--- config.mk ---
export PLATFORM = ihp-sg13g2
export DESIGN_NAME = bin2bcd_seg
export DESIGN_NICKNAME = d
export VERILOG_FILES = /design/src/rtl/bin2bcd_pkg.sv /design/src/rtl/seg7_dec.sv /design/src/rtl/bin2bcd_seg.sv
export SDC_FILE = /design/constraint.sdc
export NUM_CORES = 1
export LEC_CHECK = 0
export BUFFER_PORTS_ARGS = -buffer_cell sg13g2_buf_2
export CAP_MARGIN = 10
export CORE_MARGIN = 20
export CORE_UTILIZATION = 42
export DETAILED_ROUTE_END_ITERATION = 10
export PLACE_DENSITY = 0.75
export SLEW_MARGIN = 10
export SYNTH_ARGS = -nofsm -noshare
export SYNTH_HDL_FRONTEND = slang
export SYNTH_SLANG_ARGS = --single-unit
--- constraint.sdc ---
create_clock -name clk -period 0.9 [get_ports clk]
set_clock_uncertainty 0.05 [all_clocks]
set_input_delay 0 -clock clk [delete_from_list [all_inputs] [get_ports clk]]
set_output_delay 0 -clock clk [all_outputs]
set_load 0.01 [all_outputs]
--- src/rtl/bin2bcd_pkg.sv ---
// Shared definitions for the binary-to-BCD seven-segment display driver.
//   state_t     : conversion FSM states (IDLE, SHIFT, DONE)
//   SEG_BLANK   : active-low pattern with every segment dark
//   SEG_TABLE   : active-low glyphs for BCD 0..9, bit k = segment k (a..g)
//   min_digits  : smallest number of decimal digits that holds 2^width-1
package bin2bcd_pkg;

  typedef enum logic [1:0] {
    ST_IDLE  = 2'd0,
    ST_SHIFT = 2'd1,
    ST_DONE  = 2'd2
  } state_t;

  localparam logic [6:0] SEG_BLANK = 7'h7F;

  localparam logic [6:0] SEG_TABLE [10] = '{
    7'h40, 7'h79, 7'h24, 7'h30, 7'h19,
    7'h12, 7'h02, 7'h78, 7'h00, 7'h10
  };

  // Smallest n with 10^n > 2^width - 1. Exact up to width 60; beyond that a
  // log10(2) approximation is used since 64-bit arithmetic would overflow.
  function automatic int unsigned min_digits(int unsigned width);
    longint unsigned lim;
    longint unsigned p;
    int unsigned     n;
    if (width > 60) begin
      return (width * 30103) / 100000 + 1;
    end
    lim = 64'd1 << width;
    p   = 64'd10;
    n   = 1;
    while (p < lim) begin
      p = p * 10;
      n = n + 1;
    end
    return n;
  endfunction

endpackage

--- src/rtl/seg7_dec.sv ---
// Combinational BCD digit to active-low seven-segment decoder.
//   digit : 4-bit BCD code; codes 10..15 decode to all segments dark
//   blank : 1 forces all segments dark
//   seg   : active-low segments, bit k = segment k (a..g)
module seg7_dec
  import bin2bcd_pkg::*;
(
  input  logic [3:0] digit,
  input  logic       blank,
  output logic [6:0] seg
);

  always_comb begin
    seg = SEG_BLANK;
    if (!blank && (digit <= 4'd9)) begin
      seg = SEG_TABLE[digit];
    end
  end

endmodule

--- src/rtl/bin2bcd_seg.sv ---
// Sequential binary-to-BCD converter (double-dabble, one bit per clock)
// driving DIGITS active-low seven-segment displays.
//   clk    : rising-edge clock
//   resetn : asynchronous active-low reset
//   start  : request conversion of bin, honoured only when idle
//   bin    : WIDTH-bit unsigned value, captured on the accepting edge
//   busy   : high while bits are being shifted
//   done   : one-cycle pulse when bcd/hex take a new value
//   bcd    : DIGITS BCD digits, digit 0 (units) in [3:0]
//   hex    : DIGITS displays, display d in [7d+6:7d], active-low a..g
module bin2bcd_seg
  import bin2bcd_pkg::*;
#(
  parameter int unsigned WIDTH    = 8,
  parameter int unsigned DIGITS   = 3,
  parameter bit          BLANK_LZ = 1'b1
) (
  input  logic                  clk,
  input  logic                  resetn,
  input  logic                  start,
  input  logic [WIDTH-1:0]      bin,
  output logic                  busy,
  output logic                  done,
  output logic [4*DIGITS-1:0]   bcd,
  output logic [7*DIGITS-1:0]   hex
);

  localparam int unsigned CW = $clog2(WIDTH + 1);
  localparam int unsigned BW = 4 * DIGITS;

  if ((WIDTH < 1) || (DIGITS < min_digits(WIDTH))) begin : g_param_check
    $error("bin2bcd_seg: DIGITS=%0d too small for WIDTH=%0d", DIGITS, WIDTH);
  end

  state_t          state;
  logic [CW-1:0]   cnt;
  logic [WIDTH-1:0] sreg;
  logic [BW-1:0]   acc;
  logic [BW-1:0]   acc_adj;
  logic [BW-1:0]   acc_next;
  logic [BW-1:0]   bcd_r;
  logic            done_r;
  logic [DIGITS-1:0] blank;
  logic            zero_above;

  // Add-3 correction on every digit, then shift in the next binary bit.
  // The accumulator MSB falls off: it can never be set for in-range values.
  always_comb begin
    acc_adj = acc;
    for (int unsigned d = 0; d < DIGITS; d++) begin
      if (acc[4*d +: 4] >= 4'd5) begin
        acc_adj[4*d +: 4] = acc[4*d +: 4] + 4'd3;
      end
    end
    acc_next = BW'({acc_adj, sreg[WIDTH-1]});
  end

  always_ff @(posedge clk or negedge resetn) begin
    if (!resetn) begin
      state  <= ST_IDLE;
      cnt    <= '0;
      sreg   <= '0;
      acc    <= '0;
      bcd_r  <= '0;
      done_r <= 1'b0;
    end else begin
      done_r <= 1'b0;
      unique case (state)
        ST_IDLE: begin
          if (start) begin
            sreg  <= bin;
            acc   <= '0;
            cnt   <= CW'(WIDTH);
            state <= ST_SHIFT;
          end
        end
        ST_SHIFT: begin
          acc  <= acc_next;
          sreg <= sreg << 1;
          cnt  <= cnt - CW'(1);
          if (cnt == CW'(1)) begin
            state <= ST_DONE;
          end
        end
        ST_DONE: begin
          bcd_r  <= acc;
          done_r <= 1'b1;
          state  <= ST_IDLE;
        end
        default: state <= ST_IDLE;
      endcase
    end
  end

  // Leading-zero chain: display d is blanked when it and every higher digit
  // are zero. Display 0 is never blanked so a zero value still shows "0".
  always_comb begin
    blank      = '0;
    zero_above = 1'b1;
    for (int unsigned d = DIGITS - 1; d > 0; d--) begin
      zero_above = zero_above && (bcd_r[4*d +: 4] == 4'd0);
      blank[d]   = BLANK_LZ && zero_above;
    end
  end

  for (genvar g = 0; g < DIGITS; g++) begin : g_dec
    seg7_dec u_dec (
      .digit (bcd_r[4*g +: 4]),
      .blank (blank[g]),
      .seg   (hex[7*g +: 7])
    );
  end

  assign busy = (state == ST_SHIFT);
  assign done = done_r;
  assign bcd  = bcd_r;

endmodule

# Word-level counts from Yosys, hierarchy flattened
# Memories as Yosys holds them, arrays and structs flattened.
# Cells that the tools add are included.
# totals
register_bits,39
latchBits,0
ramBits,0
mem_bits_ro,336
in_bits,11
out_inout_bits,35
wordCells,63
n_memories,3
# memory_table
name,depth,word_bits,rd,rd_ports_with_merged_regs,write_ports,line_no,source
(name not given),16,7,1,0,0,seg7_dec.sv:16,seg = SEG_TABLE[digit];
(name not given),16,7,1,0,0,seg7_dec.sv:16,
(name not given),16,7,1,0,0,seg7_dec.sv:16,
# op_classes
addsub,4
mul,0
div,0
n_lt_le_gt_ge,9
eq_ne,5
n_shift,0
muxes,22
bitwise_logic,3
reduce_logical,11
# ops
operator,n
7-bit two-way mux,9
12-bit case mux with 2 select lines,1
8-bit case mux with 2 select lines,1
5-bit greater-or-equal comparator (second input constant),3
4-bit inverter with 5-bit output,3
4-bit by 3-bit greater-or-equal comparator with 1-bit output (second input constant),3
4-bit less-or-equal comparator (second input constant),3
12-bit two-way mux,1
4-bit two-way mux,3
4-bit by 2-bit adder with 4-bit output (second input constant),2
4-bit zero test,2
8-bit two-way mux,1
4-bit case mux with 2 select lines,1
4-bit by 1-bit equality test with 1-bit output (second input constant),1
2-bit two-way mux,2
2-bit case mux with 2 select lines,1
2-bit AND reduction,2
4-bit by 1-bit subtractor with 4-bit output (second input constant),1
3-bit by 2-bit adder with 3-bit output (second input constant),1
1-bit logical AND,3
3-bit two-way mux,1
2-bit by 1-bit equality test with 1-bit output (second input constant),1
2-bit equality test (second input constant),1
1-bit zero test,2
other kinds (5),5

# Longest topological paths before layout
# Gate-level depths: netlist of run 1.
# depth
ltp_word,5
ltp_mapped,6
mapped_depth_nobuf,4

# Hierarchy
# A second synthesis of run 1 with hierarchy kept.
# hier_totals
cells_unflattened,276
area_unflattened_um2,4269.1
# by_module_without_submodules
mod,instances,cells_per_inst,area_per_inst_um2,seq_area_each_um2
bin2bcd_seg,1,182,3258.5,1910.6
seg7_dec at g_dec[1].u_dec ...,2,33,361.1,0.0
seg7_dec at g_dec[0].u_dec,1,28,288.5,0.0

# Least setup slack after synthesis of run 1
# OpenSTA, ideal clock, no wires.
# synth_timing
path_kind,reg2reg
start,register state[0]
end,register sreg[3]
setup_time_ns,0.122
arrival_time_ns,0.739
t_required_ns,0.728
slack_ns,-0.011
stages_incl_launch_ff,7
path_buffers,2
synth_period_minus_slack_ns,0.911
cell_sequence,dfrbpq_1 -> buf_8 -> nand2b_2 -> inv_4 -> buf_8 -> mux2_1 -> mux2_1
# synth_between
elab_chain_cells,3
word_cells_on_any_way,6
cone_classes,2 x eq/ne; 1 x mux; 3 x reduce/logical
# synth_rtl
element,line_no,source
start: declaration,bin2bcd_seg.sv:35,state_t state;
start signal: assignment,bin2bcd_seg.sv:60,state <= ST_IDLE;
start signal: assignment,bin2bcd_seg.sv:74,state <= ST_SHIFT;
start signal: assignment,bin2bcd_seg.sv:82,state <= ST_DONE;
2-bit by 1-bit equality test with 1-bit output (*),-,
named net busy,bin2bcd_seg.sv:22,"output logic busy,"
2-bit nonzero test (no line),-,
2-bit AND reduction (no line),-,
end signal: assignment,bin2bcd_seg.sv:71,sreg <= bin;
end signal: assignment,bin2bcd_seg.sv:79,sreg <= sreg << 1;
end: declaration,bin2bcd_seg.sv:37,logic [WIDTH-1:0] sreg;
# The timed path passes the listed nets; every way through them passes the cells marked *.
# A chain may end at the register's enable or synchronous reset.

# Worst setup path in the final report of run 1
# layout_timing
start,register bcd_r[9] (netlist: bcd[9])
end,output hex[9]
# layout_between
elab_chain_cells,5
# layout_rtl
element,line_no,source
start: declaration,bin2bcd_seg.sv:41,logic [BW-1:0] bcd_r;
start signal: assignment,bin2bcd_seg.sv:64,bcd_r <= '0;
start signal: assignment,bin2bcd_seg.sv:86,bcd_r <= acc;
4-bit zero test,bin2bcd_seg.sv:101,zero_above = zero_above && (bcd_r[4*d +: 4] == 4'd0);
1-bit logical AND,bin2bcd_seg.sv:101,
1-bit zero test,seg7_dec.sv:15,if (!blank && (digit <= 4'd9)) begin
1-bit logical AND,seg7_dec.sv:15,
7-bit two-way mux,seg7_dec.sv:15,
end: declaration,bin2bcd_seg.sv:25,output logic [7*DIGITS-1:0] hex
# No other way between the ends.

==> results of run 1 <==
## synth_stat cells
cell type  instances  area share [%]
xor2_1             2            0.72
nand2b_2           1            0.36
o21ai_1           30             6.8
nand3_1            4            0.90
buf_4              3             1.1
nand2b_1          11             2.5
buf_2              3            0.68
buf_8              4             2.3
nor3_1             9             2.0
mux2_1            22             9.9
xnor2_1            3             1.1
or4_1              1            0.36
a22oi_1            9             2.4
inv_4              1            0.27
a21oi_1           24             5.4
nor2_1            17             3.1
buf_1              4            0.72
nor4_2             1            0.54
nor2b_1            4            0.90
nor4_1             1            0.27
nand2_1           24             4.3
a21o_1             5             1.6
or2_1              6             1.4
dfrbpq_1          39              48
and2_1             3            0.68
inv_1             16             2.2
## stage by stage
stage | power (mW) | TNS [ns] | hold slack, ns | util, % | std cells
floorplan | 5.86 | -0.0334 | 0.0470 | - | 247
global placement | 6.99 | 0 | 0.184 | 49.4 | 312
detailed placement | 7.10 | -0.242 | 0.187 | 49.4 | 312
CTS | 8.16 | -1.49 | 0.00127 | 53.9 | 336
global route | 9.62 | -3.96 | -0.000647 | 60.1 | 350
finish | 9.07 | -1.62 | 0.0114 | 60.1 | 350
## repair_timing
action / CTS / global route
endpoints found under the setup margin: 36 / 54
gates resized for setup: 33 / 65
hold buffers: 5 / 0
setup buffers: 9 / 15
hold endpoints to repair: 9 / 0
gates cloned: 0 / 0
pin swaps: 8 / 25
## where the power goes
group	internal [mW]	switching, mW
Combinational	2.56	2.06
Sequential	3.28	0.450
Clock	0.369	0.361
Total	6.20	2.87
## sequential cells by signal (all words and copies together), names as in the netlist
signal  cells
done        1
acc        12
state       2
cnt         4
sreg        8
bcd        12
## how the worst min path moves through the flow
stage	end	startpoint	cells after the start	slack, ns
3_3_place_gp	done	done	1	0.18
3_5_place_dp	done	done	1	0.19
4_1_cts	sreg[3]	bin[3]	3	0.001
6_report	sreg[3]	bin[3]	3	0.01
2_1_floorplan	acc[0]	resetn	0	0.05
5_1_grt	sreg[3]	bin[3]	3	-0.0006
## final cells by class
cell class                      count  area (um2)  area share [%]
Inverter                           17         103            1.87
Timing Repair Buffer              107        1380            24.9
Multi-Input combinational cell    177        1990            35.9
Clock buffer                        9         131            2.36
Clock inverter                      1        5.44          0.0983
Sequential cell                    39        1930            34.9
## cells by family (layout without fill, tap and decap cells)
kind of cell / count (synthesis) / count (layout) / share of synthesized area (%)
compound gates: 68 / 68 / 16.2
buf+inv: 31 / 134 / 7.27
simple gates: 82 / 82 / 17.3
xor+xnor: 5 / 5 / 1.81
flops: 39 / 39 / 47.5
mux: 22 / 22 / 9.93
## layer usage
metal   track usage [%]  wire length, um  vias to the layer above
Metal4                0              235                        0
Metal2             13.7             4620                      868
Metal5                0                0                        -
Metal1                -                -                     1087
Metal3             8.31             3280                       55
## tightest hold or removal path: cells and delay by family
| family | cells | cell delay [ns] |
|---|---|---|
| multiplexers | 2 | 0.18 |
| buffers and inverters | 1 | 0.05 |
==> run summary, run 1 <==
- **Clock Tree Root** buf_4
- **Req. time, crit path** 0.85 ns
- **critical setup path kind** reg -> out
- **Max stage delay cell, worst path** dfrbpq_2
- **die span in y** 138 um
- **CP Launch Point** bcd[9]
- **violated checks** setup timing
- **dominant delay contributor by cell family on the critical path** simple AND/OR/NAND/NOR gates
- **sum of buffers and inverters on the critical path** 2
- **areal power density over the cells** 1640 nW/um2
- **number of nets produced by synthesis** 258
- **slew of the pin with the lowest slew margin** 0.258 ns
- **detailed-route wire length per cell** 23.2 um
- **number of sinks handled by clock tree synthesis** 39
- **fraction of the cycle the final worst path needs** 115%
- **total setup violations reported at the end of the flow** 34
- **GRT Total Usage** 5.34%
- **number of detailed-routing iterations run before antenna repair** 4
- **final hold vios** 0
- **Netlist cell types** 26
- **cell leakage power** 277 nW
- **core region area** 9210 um2
- **area growth from synthesis to final layout** 37.7%
- **# fillers** 473
- **instance area at placement** 4550 um2
- **total wire length** 8.14 mm
- **number of max-cap violations** 0
- **arrival time worst endpoint** 0.98 ns
- **largest fanout on the critical path** 3
- **pins over their slew limit** 0
- **count of antenna diodes in the layout** 0
- **total number of vias** 2,010
- **max frequency** 968 MHz
- **Clock Tree Buf Depth** 2
- **category of the worst setup path launch point** register
- **I/O pins** 46
- **Clock Latency Late Sink** 0.22 ns
- **global-route congestion overflow total** 0
- **Clock Pin Slew Worst Setup and Hold Paths** 0.04 ns
- **TritonCTS buffer count** 9
- **CTS tree** built
- **stages on the worst setup path** 5
- **largest net degree at the start of global routing** 9
- **VDD IR max** 0.0213 V
- **CP Capture Point** hex[9]
- **post-synthesis sequential area ratio** 47.5%
- **max-fanout violation count** 0
- **final worst slack** -0.133 ns
- **status** finished with violations
- **horizontal die dimension** 138 um
- **post-synth design cell area** 4020 um2
- **placement-stage worst setup slack** -0.0394 ns
- **RePlAce Congestion** 0.536
- **via count of the first global-routing pass** 1,940
- **number of tap instances** 0
- **number of placement rows** 25
- **critical register-to-register path startpoint** state[1]
- **first-pass GRT wire length** 11.7 mm
- **number of DRC markers after the initial detailed-route iteration** 120
- **final antenna-violating net count** 0
- **HP Class** in -> reg
- **count of warnings emitted by yosys** 1
- **area enclosed by the die boundary** 19,000 um2
- **most common cell after layout, fill and taps aside** buf_2
- **Yosys reg bits** 39
- **worst reg2reg endpoint** sreg[2]
- **per-instance average area after synthesis** 16.3 um2
- **half-perimeter wire length after placement** 5.50 mm
- **Crit path largest cell delay** 0.19 ns
- **Cell Chain, Critical Path** nor4_2, nand2_2, buf_1, a22oi_1, buf_2
- **fraction of final layout cells with drive strength greater than 1** 38.9%
- **number of input and output port buffers inserted** 45
- **remaining max-slew budget at the tightest pin** 89.7%
- **final non-filler cell area** 5540 um2
- **Synth Instances** 247
- **R2R cell count** 4
- **initial cell density of the core** 43.7%
- **final net count** 362
- **initial antenna violation count** 0
- **leading cell types in the layout, fill and taps excluded** 50 x buf_2, 30 x o21ai_1, 28 x dfrbpq_1
- **average vias per placed instance** 5.74
- **CTS H-Tree Depth** 3
- **worst-case register-to-register setup slack** -0.07 ns
- **unrepaired setup endpoints after global routing** yes
- **Critical Path Sink Type** output pin
- **post-detailed-route DRC marker count** 0
- **final period demand of the worst path** 1.03 ns
Note: power is estimated with default switching activity, not from simulation.
==> run 2, diff against run 1 <==
--- a/config.mk
+++ b/config.mk
@@ -8,9 +8,9 @@
 export BUFFER_PORTS_ARGS = -buffer_cell sg13g2_buf_2
 export CAP_MARGIN = 10
 export CORE_MARGIN = 20
-export CORE_UTILIZATION = 42
+export CORE_UTILIZATION = 50
 export DETAILED_ROUTE_END_ITERATION = 10
-export PLACE_DENSITY = 0.75
+export PLACE_DENSITY = 0.86
 export SLEW_MARGIN = 10
 export SYNTH_ARGS = -nofsm -noshare
 export SYNTH_HDL_FRONTEND = slang
==> run 2 against run 1 <==
Against the previous run: the flow still finishes with violations (setup timing); worst hold slack better by 0.013 ns; sequential cell count did not move; die area decreased by 11%; routed wire length shrank 0.27%; maximum frequency shrank 3.3%; core utilization increased by 8.4 points; non-clock buffer count shrank 3; worst setup slack worse by 0.035 ns; clock power decreased by 0.8%; cell area is 3.9% lower; critical path type unchanged.
==> run summary, run 2 (synthesis gave the netlist of run 1 again) <==
- **status** finished with violations
- **violated checks** setup timing
- **total number of vias** 2,072, +3.1%
- **final hold vios** 0, unchanged
- **dominant delay contributor by cell family on the critical path** simple AND/OR/NAND/NOR gates
- **max-fanout violation count** 0, unchanged
- **placement-stage worst setup slack** -0.0511 ns, -0.0117 ns
- **category of the worst setup path launch point** register
- **final antenna-violating net count** 0, unchanged
- **number of input and output port buffers inserted** 45, unchanged
- **via count of the first global-routing pass** 2,007, +3.5%
- **# fillers** 371, -22%
- **die span in y** 130 um, -5.9%
- **critical register-to-register path startpoint** state[1]
- **Clock Tree Buf Depth** 2, unchanged
- **overall power consumption** 8.82 mW, -2.8%
- **instance area at placement** 4530 um2, -0.28%
- **largest net degree at the start of global routing** 9, unchanged
- **CTS tree** built
- **global-route congestion overflow total** 0, unchanged
- **number of DRC markers after the initial detailed-route iteration** 121, +0.83%
- **largest fanout on the critical path** 3, unchanged
- **VDD IR max** 0.0151 V, -29%
- **non-filler instance count after layout** 347, -0.86%
- **TritonCTS buffer count** 9, unchanged
- **total wire length** 8.11 mm, -0.27%
- **Clock Pin Slew Worst Setup and Hold Paths** 0.04 ns, about the same
- **final net count** 359, -0.83%
- **area growth from synthesis to final layout** 32.3%
- **Crit path largest cell delay** 0.19 ns, about the same
- **fraction of final layout cells with drive strength greater than 1** 37.2%, -1.7 points
- **Metal2 layer usage reported by global route** 17.4%, +3.7 points
- **critical setup path kind** reg -> out
- **number of detailed-routing iterations run before antenna repair** 4, unchanged
- **areal power density over the cells** 1660 nW/um2, +1.1%
- **remaining max-slew budget at the tightest pin** 91.7%, +2.0 points
- **Clock Tree Root** buf_4
- **Cell Chain, Critical Path** nor4_2, nand2_2, buf_1, a22oi_1, or2_1, buf_2
- **GRT Total Usage** 6.31%, +0.97 points
- **number of placement rows** 23, -8.0%
- **post-detailed-route DRC marker count** 0, unchanged
- **area enclosed by the die boundary** 16,800 um2, -11%
- **I/O pins** 46, unchanged
- **cell leakage power** 194 nW, -30%
- **detailed-route wire length per cell** 23.4 um, +0.59%
- **half-perimeter wire length after placement** 5.65 mm, +2.8%
- **Cell Count Post-Placement** 315, +0.96%
- **busiest layer in global routing** Metal2
- **most common cell after layout, fill and taps aside** buf_2
- **Max stage delay cell, worst path** dfrbpq_2
- **core region area** 7760 um2, -16%
- **arrival time worst endpoint** 1.02 ns, +0.04 ns
- **RePlAce Congestion** 0.525, -2.0%
- **R2R cell count** 5, +1
- **number of max-cap violations** 0, unchanged
- **first-pass GRT wire length** 12.2 mm, +4.0%
- **GR Metal4 Demand/Resource** 0%, unchanged
- **worst reg2reg endpoint** acc[11]
- **total setup violations reported at the end of the flow** 27, -21%
- **pins over their slew limit** 0, unchanged
- **initial antenna violation count** 0, unchanged
- **Clock Latency Late Sink** 0.21 ns, about the same
- **horizontal die dimension** 130 um, -5.9%
- **HP Class** in -> reg
- **unrepaired setup endpoints after global routing** yes
- **max frequency** 936 MHz, -3.3%
- **CTS H-Tree Depth** 3, unchanged
- **number of tap instances** 0, unchanged
- **Critical Path Sink Type** output pin
- **final non-filler cell area** 5320 um2, -3.9%
- **number of sinks handled by clock tree synthesis** 39, unchanged
- **sum of buffers and inverters on the critical path** 2, unchanged
- **average vias per placed instance** 5.97, +4.0%
- **final period demand of the worst path** 1.07 ns, +0.0353 ns
- **hold path startpoint** start
- **Metal3 Track Usage GR** 9.00%, +0.69 points
- **initial cell density of the core** 51.8%, +8.1 points
- **Req. time, crit path** 0.85 ns, about the same
- **leading cell types in the layout, fill and taps excluded** 54 x buf_2, 30 x o21ai_1, 28 x dfrbpq_1, 28 x buf_1, 22 x mux2_1
- **fraction of the cycle the final worst path needs** 119%, +3.9 points
- **number of instances on the worst hold path** 4, +1
- **worst-case register-to-register setup slack** -0.08 ns, about the same
- **hold-critical path endpoint** sreg[0]
- **slew of the pin with the lowest slew margin** 0.209 ns, -0.0494 ns
- **count of antenna diodes in the layout** 0, unchanged
- **final worst slack** -0.168 ns, -0.0353 ns
[run 2: power breakdown]
group          internal [mW]  switching (mW)
clock network          0.369           0.356
registers               3.28           0.442
logic                   2.33            2.04
total                   5.98            2.84
[run 2: cell type report]
cell class	instances	area (um2)	area share [%]
clock buffers	9	131	2.46
repair buffers	104	1180	22.2
flip-flops and latches	39	1930	36.3
clock inverters	1	5.44	0.102
multi-input cells	177	1970	37.0
inverters	17	105	1.98
[run 2: per-stage QoR]
stage	TNS, ns	hold WS (ns)	utilization, %
6_report	-1.41	0.0241	68.5
5_1_grt	-3.58	0.000312	68.5
3_3_place_gp	0	0.184	58.4
3_5_place_dp	-0.331	0.183	58.4
2_1_floorplan	-0.0334	0.0470	-
4_1_cts	-1.39	0.00229	65.0
[run 2: layer usage]
layer   up-vias  wire [um]
Metal1     1083          -
Metal2      921       4460
Metal3       68       3200
Metal4        0        454
Metal5        -          0
[run 2: worst max path at each step]
stage	end	cells past startpoint	startpoint	slack, ns
finish	hex[11]	6	bcd[8]	-0.17
global route	hex[11]	6	bcd[8]	-0.25
CTS	hex[11]	6	bcd[10]	-0.16
detailed placement	sreg[3]	3	state[0]	-0.05
global placement	sreg[3]	3	state[0]	0.02
floorplan	sreg[3]	6	state[0]	-0.01
[run 2: worst register-to-register path: cells and delay by family, from the launching register on]
family	cells	stage delay, ns
buffers and inverters	1	0.11
and+or+nand+nor	4	0.50
DFF	1	0.20
[run 2: repair_timing]
action	4_1_cts	5_1_grt
setup buffers	14	7
pin swaps	16	12
endpoints found under the setup margin	41	49
endpoints found under the hold margin	2	1
hold buffers	2	1
gates resized for setup	54	36
==> run 3, diff against run 2 <==
--- a/config.mk
+++ b/config.mk
@@ -5,12 +5,12 @@
 export SDC_FILE = /design/constraint.sdc
 export NUM_CORES = 1
 export LEC_CHECK = 0
-export BUFFER_PORTS_ARGS = -buffer_cell sg13g2_buf_2
 export CAP_MARGIN = 10
 export CORE_MARGIN = 20
 export CORE_UTILIZATION = 50
 export DETAILED_ROUTE_END_ITERATION = 10
-export PLACE_DENSITY = 0.86
+export DONT_BUFFER_PORTS = 1
+export PLACE_DENSITY = 0.79
 export SLEW_MARGIN = 10
 export SYNTH_ARGS = -nofsm -noshare
 export SYNTH_HDL_FRONTEND = slang
==> run 3 against run 2 <==
Against the previous run: the run ends with fanout limit, setup timing unresolved; via count decreased by 9.5%; core utilization decreased by 4.3 points; cell count decreased by 13%; worst hold slack better by 0.040 ns; cell area fell by 6.2%; sequential power barely moved; largest power group unchanged; highest routed layer unchanged.
==> run summary, run 3 (synthesis gave the netlist of run 1 again) <==
- **arrival time worst endpoint** 0.92 ns, -0.10 ns
- **largest net degree at the start of global routing** 40, +31
- **final worst slack** -0.0734 ns, +0.0949 ns
- **# fillers** 373, +0.54%
- **areal power density over the cells** 1640 nW/um2, -0.90%
- **average vias per placed instance** 6.19, +3.7%
- **unrepaired setup endpoints after global routing** yes
- **count of antenna diodes in the layout** 0, unchanged
- **worst slack on hold paths** 0.0644 ns, +0.0402 ns
- **footprint of the multi-input gates** 1980 um2, +0.37%
- **area growth from synthesis to final layout** 24.1%
- **final net count** 315, -12%
- **GRT Total Usage** 5.82%, -0.49 points
- **number of tap instances** 0, unchanged
- **I/O pins** 46, unchanged
- **largest fanout on the critical path** 3, unchanged
- **half-perimeter wire length after placement** 5.07 mm, -10%
- **cell leakage power** 214 nW, +10%
- **leading cell types in the layout, fill and taps excluded** 30 x o21ai_1, 30 x dfrbpq_1, 22 x mux2_1
- **overall power consumption** 8.20 mW, -7.1%
- **Clock Latency Late Sink** 0.22 ns, about the same
- **violated checks** fanout limit, setup timing
- **number of DRC markers after the initial detailed-route iteration** 145, +20%
- **slew of the pin with the lowest slew margin** 0.233 ns, +0.0237 ns
- **Max stage delay cell, worst path** dfrbpq_2
- **storage element area** 1930 um2, -0.19%
- **fraction of the cycle the final worst path needs** 108%, -11 points
- **final hold vios** 0, unchanged
- **status** finished with violations
- **area enclosed by the die boundary** 16,800 um2, unchanged
- **Critical Path Sink Type** output pin
- **global-route congestion overflow total** 0, unchanged
- **total number of vias** 1,876, -9.5%
- **Req. time, crit path** 0.85 ns, about the same
- **number of input and output port buffers inserted** 0, -100%
- **number of sinks handled by clock tree synthesis** 39, unchanged
- **HP Class** in -> reg
- **TritonCTS buffer count** 9, unchanged
- **critical setup path kind** reg -> out
- **initial antenna violation count** 0, unchanged
- **detailed-route wire length per cell** 24.9 um, +6.7%
- **first-pass GRT wire length** 11.3 mm, -7.3%
- **fraction of final layout cells with drive strength greater than 1** 28.4%, -8.8 points
- **Clock Pin Slew Worst Setup and Hold Paths** 0.04 ns, about the same
- **post-detailed-route DRC marker count** 0, unchanged
- **total wire length** 7.56 mm, -6.9%
- **max frequency** 1030 MHz, +9.8%
- **initial cell density of the core** 51.8%, unchanged
- **core region area** 7760 um2, unchanged
- **placement-stage worst setup slack** -0.00142 ns, +0.0497 ns
- **Clock Tree Buf Depth** 2, unchanged
- **RePlAce Congestion** 0.535, +2.0%
- **remaining max-slew budget at the tightest pin** 90.7%, -0.95 points
- **Crit path largest cell delay** 0.19 ns, about the same
- **category of the worst setup path launch point** register
- **number of detailed-routing iterations run before antenna repair** 4, unchanged
- **Clock Tree Root** buf_4
- **sum of buffers and inverters on the critical path** 0, -2
- **VDD IR max** 0.0164 V, +8.6%
- **final non-filler cell area** 4990 um2, -6.2%
- **horizontal die dimension** 130 um, unchanged
- **final antenna-violating net count** 0, unchanged
- **total setup violations reported at the end of the flow** 22, -19%
- **max-fanout violation count** 1, +1
- **CTS tree** built
- **dominant delay contributor by cell family on the critical path** simple AND/OR/NAND/NOR gates
- **number of placement rows** 23, unchanged
- **via count of the first global-routing pass** 1,800, -10%
- **die span in y** 130 um, unchanged
- **number of max-cap violations** 0, unchanged
- **CTS H-Tree Depth** 3, unchanged
- **Cell Chain, Critical Path** nor4_2, nand2_2, nor3_2, or4_1
- **final period demand of the worst path** 0.973 ns, -0.0949 ns
- **instance area at placement** 4100 um2, -9.5%
- **pins over their slew limit** 0, unchanged
==> run 3: layout make-up <==
cell class / instances / share of cell area (%)
clock buffer: 9 / 2.62
clock inverter: 1 / 0.109
inverter: 17 / 2.04
multi-input combinational: 177 / 39.6
sequential: 39 / 38.6
timing repair buffer: 60 / 17.0
==> run 3: metal layers <==
metal | wire length, um | global-route usage, % | up-vias
Metal2 | 4420 | 15.7 | 859
Metal5 | 0 | 0 | -
Metal1 | - | - | 987
Metal3 | 3020 | 8.54 | 30
Metal4 | 119 | 0 | 0
==> run 3: through the flow <==
step | TNS [ns] | util (%) | cells
floorplan | -0.0334 | - | 247
global route | -2.41 | 64.3 | 303
finish | -0.691 | 64.3 | 303
detailed placement | -0.00142 | 52.9 | 267
global placement | 0 | 52.9 | 267
CTS | -0.615 | 58.9 | 293
==> run 3: repair_timing <==
item,in CTS,in global routing
pin swaps,8,17
setup buffers,7,9
hold endpoints to repair,47,39
cloned,0,0
hold buffers,9,2
endpoints found under the setup margin,31,40
resized for setup,35,50
==> run 3: path summary, 6_finish.rpt <==
check / cells after the start / end / from / slack, ns
max: 4 / hex[8] / bcd[11] / -0.07
min: 3 / state[0] / start / 0.06
max reg2reg: 4 / sreg[1] / state[1] / -0.04
min reg2reg: 2 / sreg[7] / sreg[7] / 0.25
max in group asynchronous: 2 / bcd[7] / resetn / 0.39
min in group asynchronous: 2 / cnt[0] / resetn / 0.38
==> run 3: tightest hold or removal path: cells and delay by family <==
kind | cells | cell delay [ns]
buf+inv | 1 | 0.14
compound gates | 2 | 0.13
==> run 3: where the power goes <==
| part | internal [mW] | total (mW) | switching, mW |
|---|---|---|---|
| combinational | 1.88 | 3.74 | 1.86 |
| clock | 0.369 | 0.738 | 0.369 |
| sequential | 3.27 | 3.72 | 0.448 |
